==> src/rtl/hello_req_driver_pkg.sv <==
// Shared types and parameter checks for the hello request drivers.
package hello_req_driver_pkg;

  typedef enum logic [1:0] {
    HS_IDLE    = 2'd0,
    HS_REQ     = 2'd1,
    HS_RELEASE = 2'd2
  } hs_state_e;

  // The timeout counter must be able to hold TIMEOUT, and TIMEOUT must be non-zero.
  function automatic bit timeout_params_ok(int unsigned timeout, int unsigned to_w);
    return (timeout >= 1) && (to_w >= 1) && (to_w < 32) && (timeout < (32'd1 << to_w));
  endfunction

endpackage

==> src/rtl/hs_timeout_ctr.sv <==
// Per-phase wait counter: cleared on phase entry, counts while the awaited level is absent.
module hs_timeout_ctr
  import hello_req_driver_pkg::*;
#(
  parameter int unsigned TIMEOUT = 15,
  parameter int unsigned TO_W    = 4
) (
  input  logic clk,
  input  logic rst_n,
  input  logic clear,
  input  logic enable,
  output logic expired
);

  if (!timeout_params_ok(TIMEOUT, TO_W)) begin : g_param_check
    $error("hs_timeout_ctr: TIMEOUT must be in 1 .. 2**TO_W-1");
  end

  localparam logic [TO_W-1:0] Limit = TO_W'(TIMEOUT);

  logic [TO_W-1:0] cnt_q, cnt_d;

  // Saturates at Limit so expired stays asserted until the next clear.
  always_comb begin
    cnt_d = cnt_q;
    if (clear) begin
      cnt_d = '0;
    end else if (enable && (cnt_q != Limit)) begin
      cnt_d = cnt_q + TO_W'(1);
    end
  end

  always_ff @(posedge clk or negedge rst_n) begin
    if (!rst_n) begin
      cnt_q <= '0;
    end else begin
      cnt_q <= cnt_d;
    end
  end

  assign expired = (cnt_q == Limit);

endmodule

==> src/rtl/hello_req_driver.sv <==
// Runs a programmed number of four-phase req/ack handshakes and reports done/timeout.
module hello_req_driver
  import hello_req_driver_pkg::*;
#(
  parameter int unsigned CNT_W   = 8,
  parameter int unsigned TIMEOUT = 15,
  parameter int unsigned TO_W    = 4
) (
  input  logic             clk,
  input  logic             rst_n,
  input  logic             start,
  input  logic [CNT_W-1:0] num_req,
  output logic             req_hello,
  input  logic             ack_hello,
  output logic             busy,
  output logic             done,
  output logic             err,
  output logic [CNT_W-1:0] issued
);

  hs_state_e        state_q, state_d;
  logic [CNT_W-1:0] count_q, count_d;
  logic [CNT_W-1:0] issued_q, issued_d;
  logic             err_q, err_d;
  logic             done_q, done_d;
  logic             req_q, req_d;
  logic             busy_q, busy_d;
  logic             tmo_clear, tmo_enable, tmo_expired;

  hs_timeout_ctr #(
    .TIMEOUT (TIMEOUT),
    .TO_W    (TO_W)
  ) u_tmo (
    .clk     (clk),
    .rst_n   (rst_n),
    .clear   (tmo_clear),
    .enable  (tmo_enable),
    .expired (tmo_expired)
  );

  always_comb begin
    state_d    = state_q;
    count_d    = count_q;
    issued_d   = issued_q;
    err_d      = err_q;
    done_d     = 1'b0;
    tmo_clear  = 1'b0;
    tmo_enable = 1'b0;

    case (state_q)
      HS_IDLE: begin
        if (start) begin
          issued_d  = '0;
          err_d     = 1'b0;
          tmo_clear = 1'b1;
          if (num_req == '0) begin
            done_d = 1'b1;
          end else begin
            count_d = num_req;
            state_d = HS_REQ;
          end
        end
      end

      // An ack arriving in the expiry cycle still counts as progress.
      HS_REQ: begin
        if (ack_hello) begin
          if (issued_q != '1) begin
            issued_d = issued_q + CNT_W'(1);
          end
          tmo_clear = 1'b1;
          state_d   = HS_RELEASE;
        end else if (tmo_expired) begin
          err_d   = 1'b1;
          done_d  = 1'b1;
          state_d = HS_IDLE;
        end else begin
          tmo_enable = 1'b1;
        end
      end

      HS_RELEASE: begin
        if (!ack_hello) begin
          if (issued_q == count_q) begin
            done_d  = 1'b1;
            state_d = HS_IDLE;
          end else begin
            tmo_clear = 1'b1;
            state_d   = HS_REQ;
          end
        end else if (tmo_expired) begin
          err_d   = 1'b1;
          done_d  = 1'b1;
          state_d = HS_IDLE;
        end else begin
          tmo_enable = 1'b1;
        end
      end

      default: state_d = HS_IDLE;
    endcase

    req_d  = (state_d == HS_REQ);
    busy_d = (state_d != HS_IDLE);
  end

  always_ff @(posedge clk or negedge rst_n) begin
    if (!rst_n) begin
      state_q  <= HS_IDLE;
      count_q  <= '0;
      issued_q <= '0;
      err_q    <= 1'b0;
      done_q   <= 1'b0;
      req_q    <= 1'b0;
      busy_q   <= 1'b0;
    end else begin
      state_q  <= state_d;
      count_q  <= count_d;
      issued_q <= issued_d;
      err_q    <= err_d;
      done_q   <= done_d;
      req_q    <= req_d;
      busy_q   <= busy_d;
    end
  end

  assign req_hello = req_q;
  assign busy      = busy_q;
  assign done      = done_q;
  assign err       = err_q;
  assign issued    = issued_q;

endmodule
==> config.mk <==
export PLATFORM = asap7
export DESIGN_NAME = hello_req_driver
export DESIGN_NICKNAME = d
export VERILOG_FILES = /design/src/rtl/hello_req_driver_pkg.sv /design/src/rtl/hs_timeout_ctr.sv /design/src/rtl/hello_req_driver.sv
export SDC_FILE = /design/constraint.sdc
export NUM_CORES = 1
export LEC_CHECK = 0
export BUFFER_PORTS_ARGS = -buffer_cell BUFx2_ASAP7_75t_R
export CAP_MARGIN = 20
export CORE_ASPECT_RATIO = 0.8
export CORE_UTILIZATION = 45
export CORNER = BC
export CTS_CLUSTER_SIZE = 24
export DETAILED_ROUTE_END_ITERATION = 12
export HOLD_SLACK_MARGIN = 10.0
export PLACE_DENSITY = 0.69
export SYNTH_ARGS = -nofsm -noshare
export SYNTH_HDL_FRONTEND = slang
export SYNTH_SLANG_ARGS = --single-unit
==> constraint.sdc <==
# times in ps, capacitances in fF
create_clock -name clk -period 343 [get_ports clk]
set_input_delay 34.3 -clock clk [delete_from_list [all_inputs] [get_ports clk]]
set_output_delay 34.3 -clock clk [all_outputs]
set_load 5 [all_outputs]
=== After elaboration in Yosys (flattened, before gate mapping) ===
Cells that the tools add are included.
Widths: inputs -> output; s select.

* Register bits after elaboration: 26
* Input bits: 12
* Output and inout bits: 12
* Logic and storage cells: 67

* Add/subtract/negate cells: 2
* Eq/ne operators: 12
* Multiplexer cells: 34
* Bitwise logic cells: 1
* Reduce and logical (&&, ||, !) cells: 10

{| class="wikitable"
|+ Operators by type and width
! operator !! count
|-
| $mux 8 || 3
|-
| $mux 1 || 18
|-
| $pmux 8 s2 || 1
|-
| $mux 2 || 5
|-
| $ne 2x2->1 const B || 5
|-
| $pmux 1 s3 || 3
|-
| $add 8x1->8 const B || 1
|-
| $eq 8x8->1 || 1
|-
| $logic_not 8->1 || 1
|-
| $mux 4 || 2
|-
| $ne 8x8->1 const B || 1
|-
| $reduce_and 4->1 || 2
|-
| $pmux 2 s3 || 1
|-
| $reduce_bool 2->1 || 3
|-
| $add 4x1->4 const B || 1
|-
| $eq 2x1->1 const B || 2
|-
| $eq 4x4->1 const B || 1
|-
| $ne 4x4->1 const B || 1
|-
| $reduce_and 3->1 || 1
|-
| $reduce_bool 3->1 || 1
|-
| $eq 2x2->1 const B || 1
|-
| $logic_not 2->1 || 1
|-
| $pmux 1 s2 || 1
|-
| $logic_and 1x1->1 || 1
|-
| $not 1->1 || 1
|}

=== Logic depth before layout (Yosys ltp) ===
Gate-level depths: netlist (run 1).

* Word-level depth: 7
* Depth in mapped cells: 7
* Depth with buffers taken out: 5

=== Cells and area by module ===
A second synthesis (run 1) with hierarchy kept.

* Cells, all modules: 163
* Area total of the unflattened synthesis: 22.672 um^2

{| class="wikitable"
|+ By module, submodules not included
! module !! instances !! cells an instance !! area an instance (um^2) !! sequential area each (um^2)
|-
| hello_req_driver || 1 || 140 || 19.391 || 7.961
|-
| hs_timeout_ctr || 1 || 23 || 3.280 || 1.516
|}

=== Least setup slack after synthesis (run 1) ===
Ideal clock, no wire load.

* Path type: flip-flop to flip-flop
* From: register issued_q[3] (netlist: issued[3])
* To: register issued_q[4] (netlist: issued[4])
* Library setup time: 15.2 ps
* Data arrival time: 190.5 ps
* Required time: 327.8 ps
* Slack: 137.4 ps
* Stages on the path, launching flop included: 7
* Buffers on the path: 1
* Period minus slack after synthesis: 205.6 ps
* Cell sequence: DFFASRHQNx1 OR4x2 OR5x1 AND3x2 BUFx6f OA211x2 AOI21x1

* Cells in the longest elaborated chain, start to end: 4
* Elaborated cells between the ends (all ways): 7
* Those cells by class: 1 x add/sub; 2 x eq/ne; 3 x mux; 1 x reduce/logical

{| class="wikitable"
|+ RTL lines
! item !! RTL line !! RTL
|-
| start, declared || hello_req_driver.sv:23 || <nowiki>logic [CNT_W-1:0] issued_q, issued_d;</nowiki>
|-
| start signal, assigned || hello_req_driver.sv:119 || <nowiki>issued_q <= issued_d;</nowiki>
|-
| $add 8x1->8 || hello_req_driver.sv:69 || <nowiki>issued_d = issued_q + CNT_W'(1);</nowiki>
|-
| $mux 8 || hello_req_driver.sv:68 || <nowiki>if (issued_q != '1) begin</nowiki>
|-
| $mux 8 || hello_req_driver.sv:67 || <nowiki>if (ack_hello) begin</nowiki>
|-
| $pmux 8 s2 || hello_req_driver.sv:50 || <nowiki>case (state_q)</nowiki>
|}

Parallel ways exist; a longest one is shown, timed or not. The select of a mux whose other input is x is not followed.
A chain may end at the register's enable or synchronous reset.

=== Worst setup path in the final report (run 1) ===
Same ends and word-level chain as after synthesis.

==> impl_metrics.csv, run 1 <==
group,metric,value,unit
placed_design,numPortBuffers,23,
floorplan,core_area,45.5,µm²
layout,syn_to_final_growth,21.2,%
power_and_ir_drop,p_leak,13.3,nW
run_status,outcome,"finished, final reports clean",
layout,multi_input_area,10.6,µm²
placed_design,gp_congestion,0.532,
cts,clock_path_buffers,2,
yosys,synth_warnings,1,
cts,cts_tree,"built",
floorplan,std_cell_rows,22,
worst_setup_path,end_kind,"flop",
global_routing,overflow,0,
timing,hold_viol_final,0,
layout,layout_common_cells,"35 x BUFx2, 25 x DFFASRHQNx1, 25 x TIEHIx1",
floorplan,dieArea,79.8,µm²
drt,drt_iter0_markers,30,
drt,drc,0,
global_routing,grt_pass1_vias,1473,
timing,max_freq,4550,MHz
yosys,synth_top_area_cell,"DFFASRHQNx1",
worst_setup_path,r2r_end,"issued[4]$_DFFE_PN0P_",
drt,vias_per_cell,6.15,
cts,cts-root-buf,"BUFx2",
worst_setup_path,crit_arrival,244,ps
power_and_ir_drop,pwr_density_cell,21500,mW/mm²
timing,finalCritPeriodShare,64.1,%
worst_setup_path,worst-r2r-setup-slack,123,ps
layout,fin_util,57.4,%
timing,layout_min_cycle_time,220,ps
worst_setup_path,path_max_fanout,11,
worst_setup_path,cpLargestDelayFamily,"simple AND/OR/NAND/NOR gates",
worst_setup_path,critPathMaxStageDelay,59,ps
worst_setup_path,cp_slowest_cell,"DFFASRHQNx1",
worst_setup_path,required,367,ps
yosys,seq_area_frac_synth,43.9,%
yosys,ys_top_cells_by_area,"DFFASRHQNx1 44%, XNOR2x2 5.9%, NAND2x1 5.7%, OA21x2 4.3%, INVx1 3.9%",
floorplan,design.portCount,24,
cts,clk_latency,37,ps
worst_setup_path,crit_type,"flop to flop",
global_routing,track_usage,6.55,%
timing,drv_slew,0,
drt,drt-wirelength-per-cell,1.60,µm
layout,nFillCells,269,
layout,antennaDiodeCount,0,
cts,ctsHtreeMaxLevel,1,
run,maxCapViolations,0,
power_and_ir_drop,ir_drop,6150,µV
cts,cts-resized-gates,0,
global_routing,grt_max_degree,26,
timing,worstMarginPinSlew,109,ps
worst_setup_path,r2r_start,"issued[3]$_DFFE_PN0P_",
floorplan,die_y,8.19,µm
cts,clock_sinks,25,
global_routing,grt_pass1_wl,678,µm
timing,clock_skew,3.77,ps
worst_setup_path,cp-start-kind,"flop",
placed_design,dpl.hpwl,309,µm
timing,rsz0062_at_grt,"false",
layout,final_common_cell,"BUFx2",
floorplan,start_util,47.4,%
drt,drtPass1Iterations,4,
floorplan,fp.dieW,9.74,µm
hold_path,worst_hold_path_type,"input port to asynchronous set/reset pin",
layout,ff_latch_area,9.48,µm²
drt,routed_wl,402,µm
yosys,netlist-cell-type-count,31,
cts,path_clk_slew,32,ps
layout,layout-drive-gt1-share,36.5,%
timing,slew_headroom,65.9,%
yosys,synth_cells,154,
yosys,syn_area,21.6,µm²
yosys,yosysTopAreaCellShare,43.9,%
timing,setup_viol,0,
layout,num-nets-final,221,
worst_setup_path,reg2reg_depth,5,
worst_setup_path,path_cells,"OR4x2, OR5x1, AND3x2, OA211x2, AOI21x1",
yosys,ys_seq_elements,25,
worst_setup_path,cp_num_buf_inv,0,
yosys,syn_avg_cell_area,0.140,µm²
drt,ant_nets,0,
timing,fin_tns_setup,0,ps
drt,vias,1549,
cts,cts-buffers-inserted,3,
## synthesized netlist by cell type
master,number
DFFASRHQNx1,25
INVx1,19
NAND2x1,14
OA21x2,9
OR3x1,8
XNOR2x2,8
AND3x1,7
AO21x1,7
AND2x2,6
AOI21x1,6
NOR2x1,5
AND4x1,4
OA211x2,4
OAI21x1,4
OR2x2,4
BUFx2,3
OR4x1,3
BUFx3,2
OR3x4,2
OR4x2,2
OR5x1,2
AND3x2,1
AND5x1,1
AO21x2,1
AO221x1,1
AOI22x1,1
BUFx6f,1
INVx3,1
OA22x2,1
OR2x4,1
TIEHIx1,1
## worst register-to-register path, stage delays in order, from the launching register on
cell	delay [ps]
DFFASRHQNx1	59
OR4x2	43
OR5x1	33
AND3x2	27
OA211x2	35
AOI21x1	9
## state kept, by name, indices dropped and copies added (netlist names)
name	count
busy	1
count_q	8
done	1
err	1
issued	8
req_hello	1
state_q	1
u_tmo.cnt_q	4
## where the power goes
part | switching (mW) | total, mW | internal [mW]
Combinational | 0.147 | 0.288 | 0.140
Clock | 0.0337 | 0.0655 | 0.0318
Sequential | 0.0540 | 0.208 | 0.154
Total | 0.235 | 0.561 | 0.326
## stage by stage
step	hold WS [ps]	cell area (µm²)	power, mW	setup slack, ps	std cells
2_1_floorplan	17.4	22.6	0.461	137	178
3_3_place_gp	48.2	25.0	0.493	132	239
3_5_place_dp	49.0	25.0	0.497	129	239
4_1_cts	16.6	26.2	0.563	124	252
5_1_grt	16.8	26.2	0.581	120	252
6_report	16.2	26.2	0.561	123	252
## per-layer routing
layer	track usage (%)	wire (µm)	part of all wire (%)	vias to the layer above
M1	-	-	-	604
M3	13.5	201	50	80
M5	1.19	7	1.7	0
M6	0	0	0	0
M2	14.8	157	39	849
M4	2.34	35	8.7	16
M7	0	0	0	-
## worst max path at each step
stage / cells past startpoint / startpoint / to
6_report: 5 / issued[3]$_DFFE_PN0P_ / issued[4]$_DFFE_PN0P_
5_1_grt: 5 / issued[3]$_DFFE_PN0P_ / issued[4]$_DFFE_PN0P_
4_1_cts: 5 / issued[3]$_DFFE_PN0P_ / issued[4]$_DFFE_PN0P_
3_5_place_dp: 6 / num_req[5] / busy$_DFF_PN0_
3_3_place_gp: 5 / issued[2]$_DFFE_PN0P_ / issued[4]$_DFFE_PN0P_
2_1_floorplan: 6 / issued[3]$_DFFE_PN0P_ / issued[4]$_DFFE_PN0P_
## logic make-up after synthesis
kind of cell	after synthesis	share of synthesized area [%]
simple gates	60	26.1
xor+xnor	8	5.95
buf+inv	26	6.69
compound gates	34	17.2
flops	25	43.9
other cells	1	0.203
## layout make-up
class / count / share of cell area (%)
Sequential cell: 25 / 36.2
Tap cell: 44 / 4.91
Timing Repair Buffer: 32 / 8.92
Inverter: 20 / 3.46
Tie cell: 25 / 4.18
Multi-Input combinational cell: 102 / 40.6
Clock buffer: 4 / 1.73
## timing repair
action | CTS | global route
hold buffers | 9 | 0
setup buffers | 0 | 0
endpoints found under the hold margin | 33 | 0
Power figures use the tool's default switching activity.
==> run 2, diff against run 1 <==
==> constraint.sdc (replaced) <==
# times in ps, capacitances in fF
create_clock -name clk -period 223 [get_ports clk]
set_input_delay 22.3 -clock clk [delete_from_list [all_inputs] [get_ports clk]]
set_output_delay 22.3 -clock clk [all_outputs]
set_load 5 [all_outputs]
==> impl_metrics.csv, run 2 (synthesis gave the netlist of run 1 again) <==
group,metric,value,unit
floorplan,dieArea,79.8,µm²
worst_setup_path,critPathMaxStageDelay,55,ps
timing,slew_headroom,73.4,%
drt,drc,0,
layout,antennaDiodeCount,0,
cts,ctsHtreeMaxLevel,1,
global_routing,track_usage,6.56,%
layout,layout-drive-gt1-share,41.6,%
placed_design,gp_congestion,0.533,
timing,hold_viol_final,0,
timing,layout_min_cycle_time,214,ps
worst_setup_path,end_kind,"flop",
cts,path_clk_slew,31,ps
global_routing,overflow,0,
cts,clock_path_buffers,2,
power_and_ir_drop,ir_drop,9790,µV
power_and_ir_drop,pwr_density_cell,32600,mW/mm²
floorplan,fp.dieW,9.74,µm
worst_setup_path,path_cells,"OR4x2, OR5x1, AND3x2, OA211x2, AOI21x1",
drt,routed_wl,415,µm
hold_path,worst_hold_path_type,"input port to asynchronous set/reset pin",
timing,drv_slew,0,
cts,cts_setup_buffers,0,
drt,drtPass1Iterations,3,
drt,ant_nets,0,
floorplan,design.portCount,24,
global_routing,grt_max_degree,26,
cts,cts_tree,"built",
cts,cts-root-buf,"BUFx2",
timing,rsz0062_at_grt,"false",
timing,max_freq,4670,MHz
layout,layout_common_cells,"46 x BUFx2, 25 x DFFASRHQNx1, 25 x TIEHIx1",
run_status,outcome,"finished, final reports clean",
placed_design,dpl.hpwl,318,µm
timing,finalCritPeriodShare,96.0,%
run,maxCapViolations,0,
cts,clock_sinks,25,
cts,cts-resized-gates,0,
power_and_ir_drop,power.total,0.899,mW
timing,clock_skew,3.76,ps
cts,cts-buffers-inserted,3,
worst_setup_path,required,247,ps
placed_design,numPortBuffers,23,
worst_setup_path,crit_type,"flop to flop",
layout,final_common_cell,"BUFx2",
drt,vias_per_cell,6.10,
cts,clk_latency,37,ps
timing,worstMarginPinSlew,85.1,ps
layout,syn_to_final_growth,27.8,%
worst_setup_path,cp-start-kind,"flop",
layout,num-nets-final,239,
drt,drt_iter0_markers,65,
timing,fin_tns_setup,0,ps
worst_setup_path,crit_arrival,239,ps
floorplan,std_cell_rows,22,
worst_setup_path,cp_slowest_cell,"DFFASRHQNx1",
global_routing,grt_pass1_wl,688,µm
drt,drt-wirelength-per-cell,1.54,µm
global_routing,grt_pass1_vias,1526,
floorplan,start_util,47.4,%
floorplan,core_area,45.5,µm²
drt,vias,1647,
worst_setup_path,path_max_fanout,11,
floorplan,die_y,8.19,µm
timing,setup_viol,0,
power_and_ir_drop,p_leak,14.7,nW
==> run 2: cell types whose count changed in the layout (fill, tap and decap cells not counted) <==
cell	previous run	this run
BUFx3	0	7
BUFx2	35	46
==> run 2: report_power, final <==
group	internal, mW	total, mW	switching, mW	leakage (nW)
Clock	0.0490	0.101	0.0518	0.359
Sequential	0.237	0.303	0.0659	2.78
Combinational	0.241	0.495	0.254	11.5
Total	0.527	0.899	0.372	14.7
==> run 2: path summary, 6_finish.rpt <==
check                                       from                    endpoint  slack (ps)  cells past startpoint
max in group asynchronous                  rst_n       issued[3]$_DFFE_PN0P_         186                      3
min in group clk                           start             err$_DFFE_PN0P_          17                      4
max                        issued[0]$_DFFE_PN0P_       issued[4]$_DFFE_PN0P_           9                      5
min                                        rst_n  u_tmo.cnt_q[0]$_DFFE_PN0P_          14                      3
max reg2reg                issued[0]$_DFFE_PN0P_       issued[4]$_DFFE_PN0P_           9                      5
min reg2reg                issued[5]$_DFFE_PN0P_       issued[5]$_DFFE_PN0P_          49                      1
==> run 2: repair_timing <==
item | 4_1_cts | 5_1_grt
hold buffers | 20 | 0
hold endpoints to repair | 35 | 0
setup endpoints to repair | 0 | 0
==> run 2: area by class of cell <==
class                           count  area [µm²]
Sequential cell                    25        9.48
Inverter                           20       0.904
Timing Repair Buffer               50        3.75
Multi-Input combinational cell    102        10.6
Tie cell                           25        1.09
Clock buffer                        4       0.452
Tap cell                           44        1.28
Fill cell                         256        18.0
==> run 2: metal layers <==
metal | track usage, % | vias up | wire length [µm]
M7 | 0 | - | 0
M6 | 0 | 0 | 0
M5 | 1.08 | 0 | 8
M4 | 2.29 | 16 | 30
M3 | 14.0 | 84 | 213
M2 | 14.4 | 907 | 163
M1 | - | 640 | -
==> run 2: through the flow <==
step	setup slack (ps)	instance area [µm²]	hold slack (ps)	utilization, %	instances
detailed placement	14.8	25.7	36.7	56.3	246
CTS	9.49	27.6	15.0	60.5	270
global placement	19.5	25.7	36.3	56.3	246
global route	4.57	27.6	16.8	60.5	270
finish	8.93	27.6	13.6	60.5	270
floorplan	17.4	22.6	5.40	-	178
==> run 2: worst max-delay path, delay by kind of cell (launching register included) <==
family	cells	cell delay, ps
AO/OA/AOI/OAI	2	43
AND/OR/NAND/NOR	3	101
flip-flops	1	55
==> run 3, diff against run 2 <==
--- a/config.mk
+++ b/config.mk
@@ -8,12 +8,12 @@
 export BUFFER_PORTS_ARGS = -buffer_cell BUFx2_ASAP7_75t_R
 export CAP_MARGIN = 20
 export CORE_ASPECT_RATIO = 0.8
-export CORE_UTILIZATION = 45
+export CORE_UTILIZATION = 57
 export CORNER = BC
 export CTS_CLUSTER_SIZE = 24
 export DETAILED_ROUTE_END_ITERATION = 12
 export HOLD_SLACK_MARGIN = 10.0
-export PLACE_DENSITY = 0.69
+export PLACE_DENSITY = 0.83
 export SYNTH_ARGS = -nofsm -noshare
 export SYNTH_HDL_FRONTEND = slang
 export SYNTH_SLANG_ARGS = --single-unit
==> impl_metrics.csv, run 3 (synthesis gave the netlist of run 1 again) <==
group,metric,value,unit
run_status,outcome,"finished, final reports clean",
timing,setup_viol,0,
timing,clock_skew,3.74,ps
cts,cts_tree,"built",
placed_design,numPortBuffers,23,
layout,antennaDiodeCount,0,
cts,ctsHtreeMaxLevel,1,
global_routing,track_usage,7.68,%
floorplan,dieArea,66.6,µm²
worst_setup_path,path_cells,"OR4x2, OR5x1, AND3x2, OA211x2, AOI21x1",
cts,cts-root-buf,"BUFx2",
worst_setup_path,critical_path_depth,5,
timing,hold_viol_final,0,
drt,m4_wirelength,37,µm
cts,cts-buffers-inserted,3,
drt,drt-m2-wl,148,µm
floorplan,fp.dieW,8.88,µm
drt,vias,1657,
worst_setup_path,critPathMaxStageDelay,55,ps
timing,setup_ws,12.7,ps
cts,cts-resized-gates,0,
drt,drt-wirelength-per-cell,1.51,µm
cts,cts_setup_buffers,0,
timing,fin_hold_ws,15.0,ps
drt,drc,0,
power_and_ir_drop,p_leak,14.6,nW
timing,finalCritPeriodShare,94.3,%
power_and_ir_drop,pwr_density_cell,31700,mW/mm²
timing,worstMarginPinSlew,81.3,ps
layout,layout-drive-gt1-share,41.9,%
global_routing,grt_max_degree,26,
drt,routed_wl,404,µm
worst_setup_path,cp-start-kind,"flop",
layout,syn_to_final_growth,26.9,%
power_and_ir_drop,power.total,0.868,mW
placed_design,dpl.hpwl,298,µm
worst_setup_path,crit_arrival,237,ps
worst_setup_path,crit_type,"flop to flop",
floorplan,design.portCount,24,
global_routing,grt_pass1_vias,1542,
floorplan,start_util,58.7,%
worst_setup_path,cpLargestDelayFamily,"simple AND/OR/NAND/NOR gates",
worst_setup_path,cp_slowest_cell,"DFFASRHQNx1",
global_routing,overflow,0,
global_routing,grt_pass1_wl,662,µm
cts,clock_path_buffers,2,
timing,slew_headroom,74.6,%
worst_setup_path,required,249,ps
timing,max_freq,4760,MHz
worst_setup_path,path_max_fanout,11,
timing,fin_tns_setup,0,ps
cts,clk_latency,37,ps
layout,nFillCells,205,
timing,layout_min_cycle_time,210,ps
drt,vias_per_cell,6.21,
power_and_ir_drop,ir_drop,9050,µV
placed_design,pre_cts_ws,15.4,ps
layout,num-nets-final,240,
timing,rsz0062_at_grt,"false",
floorplan,core_area,36.7,µm²
worst_setup_path,end_kind,"flop",
cts,clock_sinks,25,
placed_design,gp_congestion,0.524,
layout,layout_common_cells,"47 x BUFx2, 25 x DFFASRHQNx1, 25 x TIEHIx1",
drt,wl_m3,205,µm
worst_setup_path,cp_num_buf_inv,0,
drt,drtPass1Iterations,2,
floorplan,die_y,7.50,µm
timing,drv_slew,0,
drt,ant_nets,0,
cts,path_clk_slew,30,ps
run,maxCapViolations,0,
layout,final_common_cell,"BUFx2",
hold_path,worst_hold_path_type,"input port to asynchronous set/reset pin",
worst_setup_path,reg2reg_depth,5,
drt,drt_iter0_markers,11,
floorplan,std_cell_rows,20,
## run 3: timing repair
item,CTS,global route
endpoints found under the setup margin,0,0
endpoints found under the hold margin,35,5
hold buffers,15,5
## run 3: worst paths after layout
kind,slack [ps],startpoint,end
worst min-delay path,15,rst_n,issued[3]$_DFFE_PN0P_
min in group clk,17,start,err$_DFFE_PN0P_
worst max register to register,13,issued[0]$_DFFE_PN0P_,issued[4]$_DFFE_PN0P_
worst min register to register,51,count_q[1]$_DFFE_PN0P_,count_q[1]$_DFFE_PN0P_
max in group asynchronous,187,rst_n,issued[7]$_DFFE_PN0P_
worst max-delay path,13,issued[0]$_DFFE_PN0P_,issued[4]$_DFFE_PN0P_
## run 3: layout make-up
cell class | count | area, µm² | area share [%]
well taps | 40 | 1.17 | 4.26
clock buffers | 4 | 0.292 | 1.06
multi-input cells | 102 | 10.6 | 38.8
inverters | 20 | 0.904 | 3.30
flip-flops and latches | 25 | 9.48 | 34.6
repair buffers | 51 | 3.83 | 14.0
tie cells | 25 | 1.09 | 3.99
## run 3: stage by stage
step | util [%] | cell area [µm²] | std cells
6_report | 74.5 | 27.4 | 267
3_5_place_dp | 69.8 | 25.6 | 243
2_1_floorplan | - | 22.6 | 178
3_3_place_gp | 69.8 | 25.6 | 243
4_1_cts | 73.5 | 27.0 | 262
5_1_grt | 74.5 | 27.4 | 267
## run 3: worst reg2reg max path: stages, from the launching register on
cell and delay, ps:
DFFASRHQNx1 55, OR4x2 41, OR5x1 33, AND3x2 27, OA211x2 35, AOI21x1 9
## run 3: power breakdown
part	switching, mW	total [mW]	internal [mW]
registers	0.0614	0.298	0.237
logic	0.256	0.496	0.241
clock network	0.0496	0.0737	0.0241
total	0.367	0.868	0.502
## run 3: layer usage
metal	share of wire, %	track usage, %
M2	37	17.1
M3	51	15.5
M4	9.2	2.58
M5	3.0	2.38
M6	0	0
M7	0	0
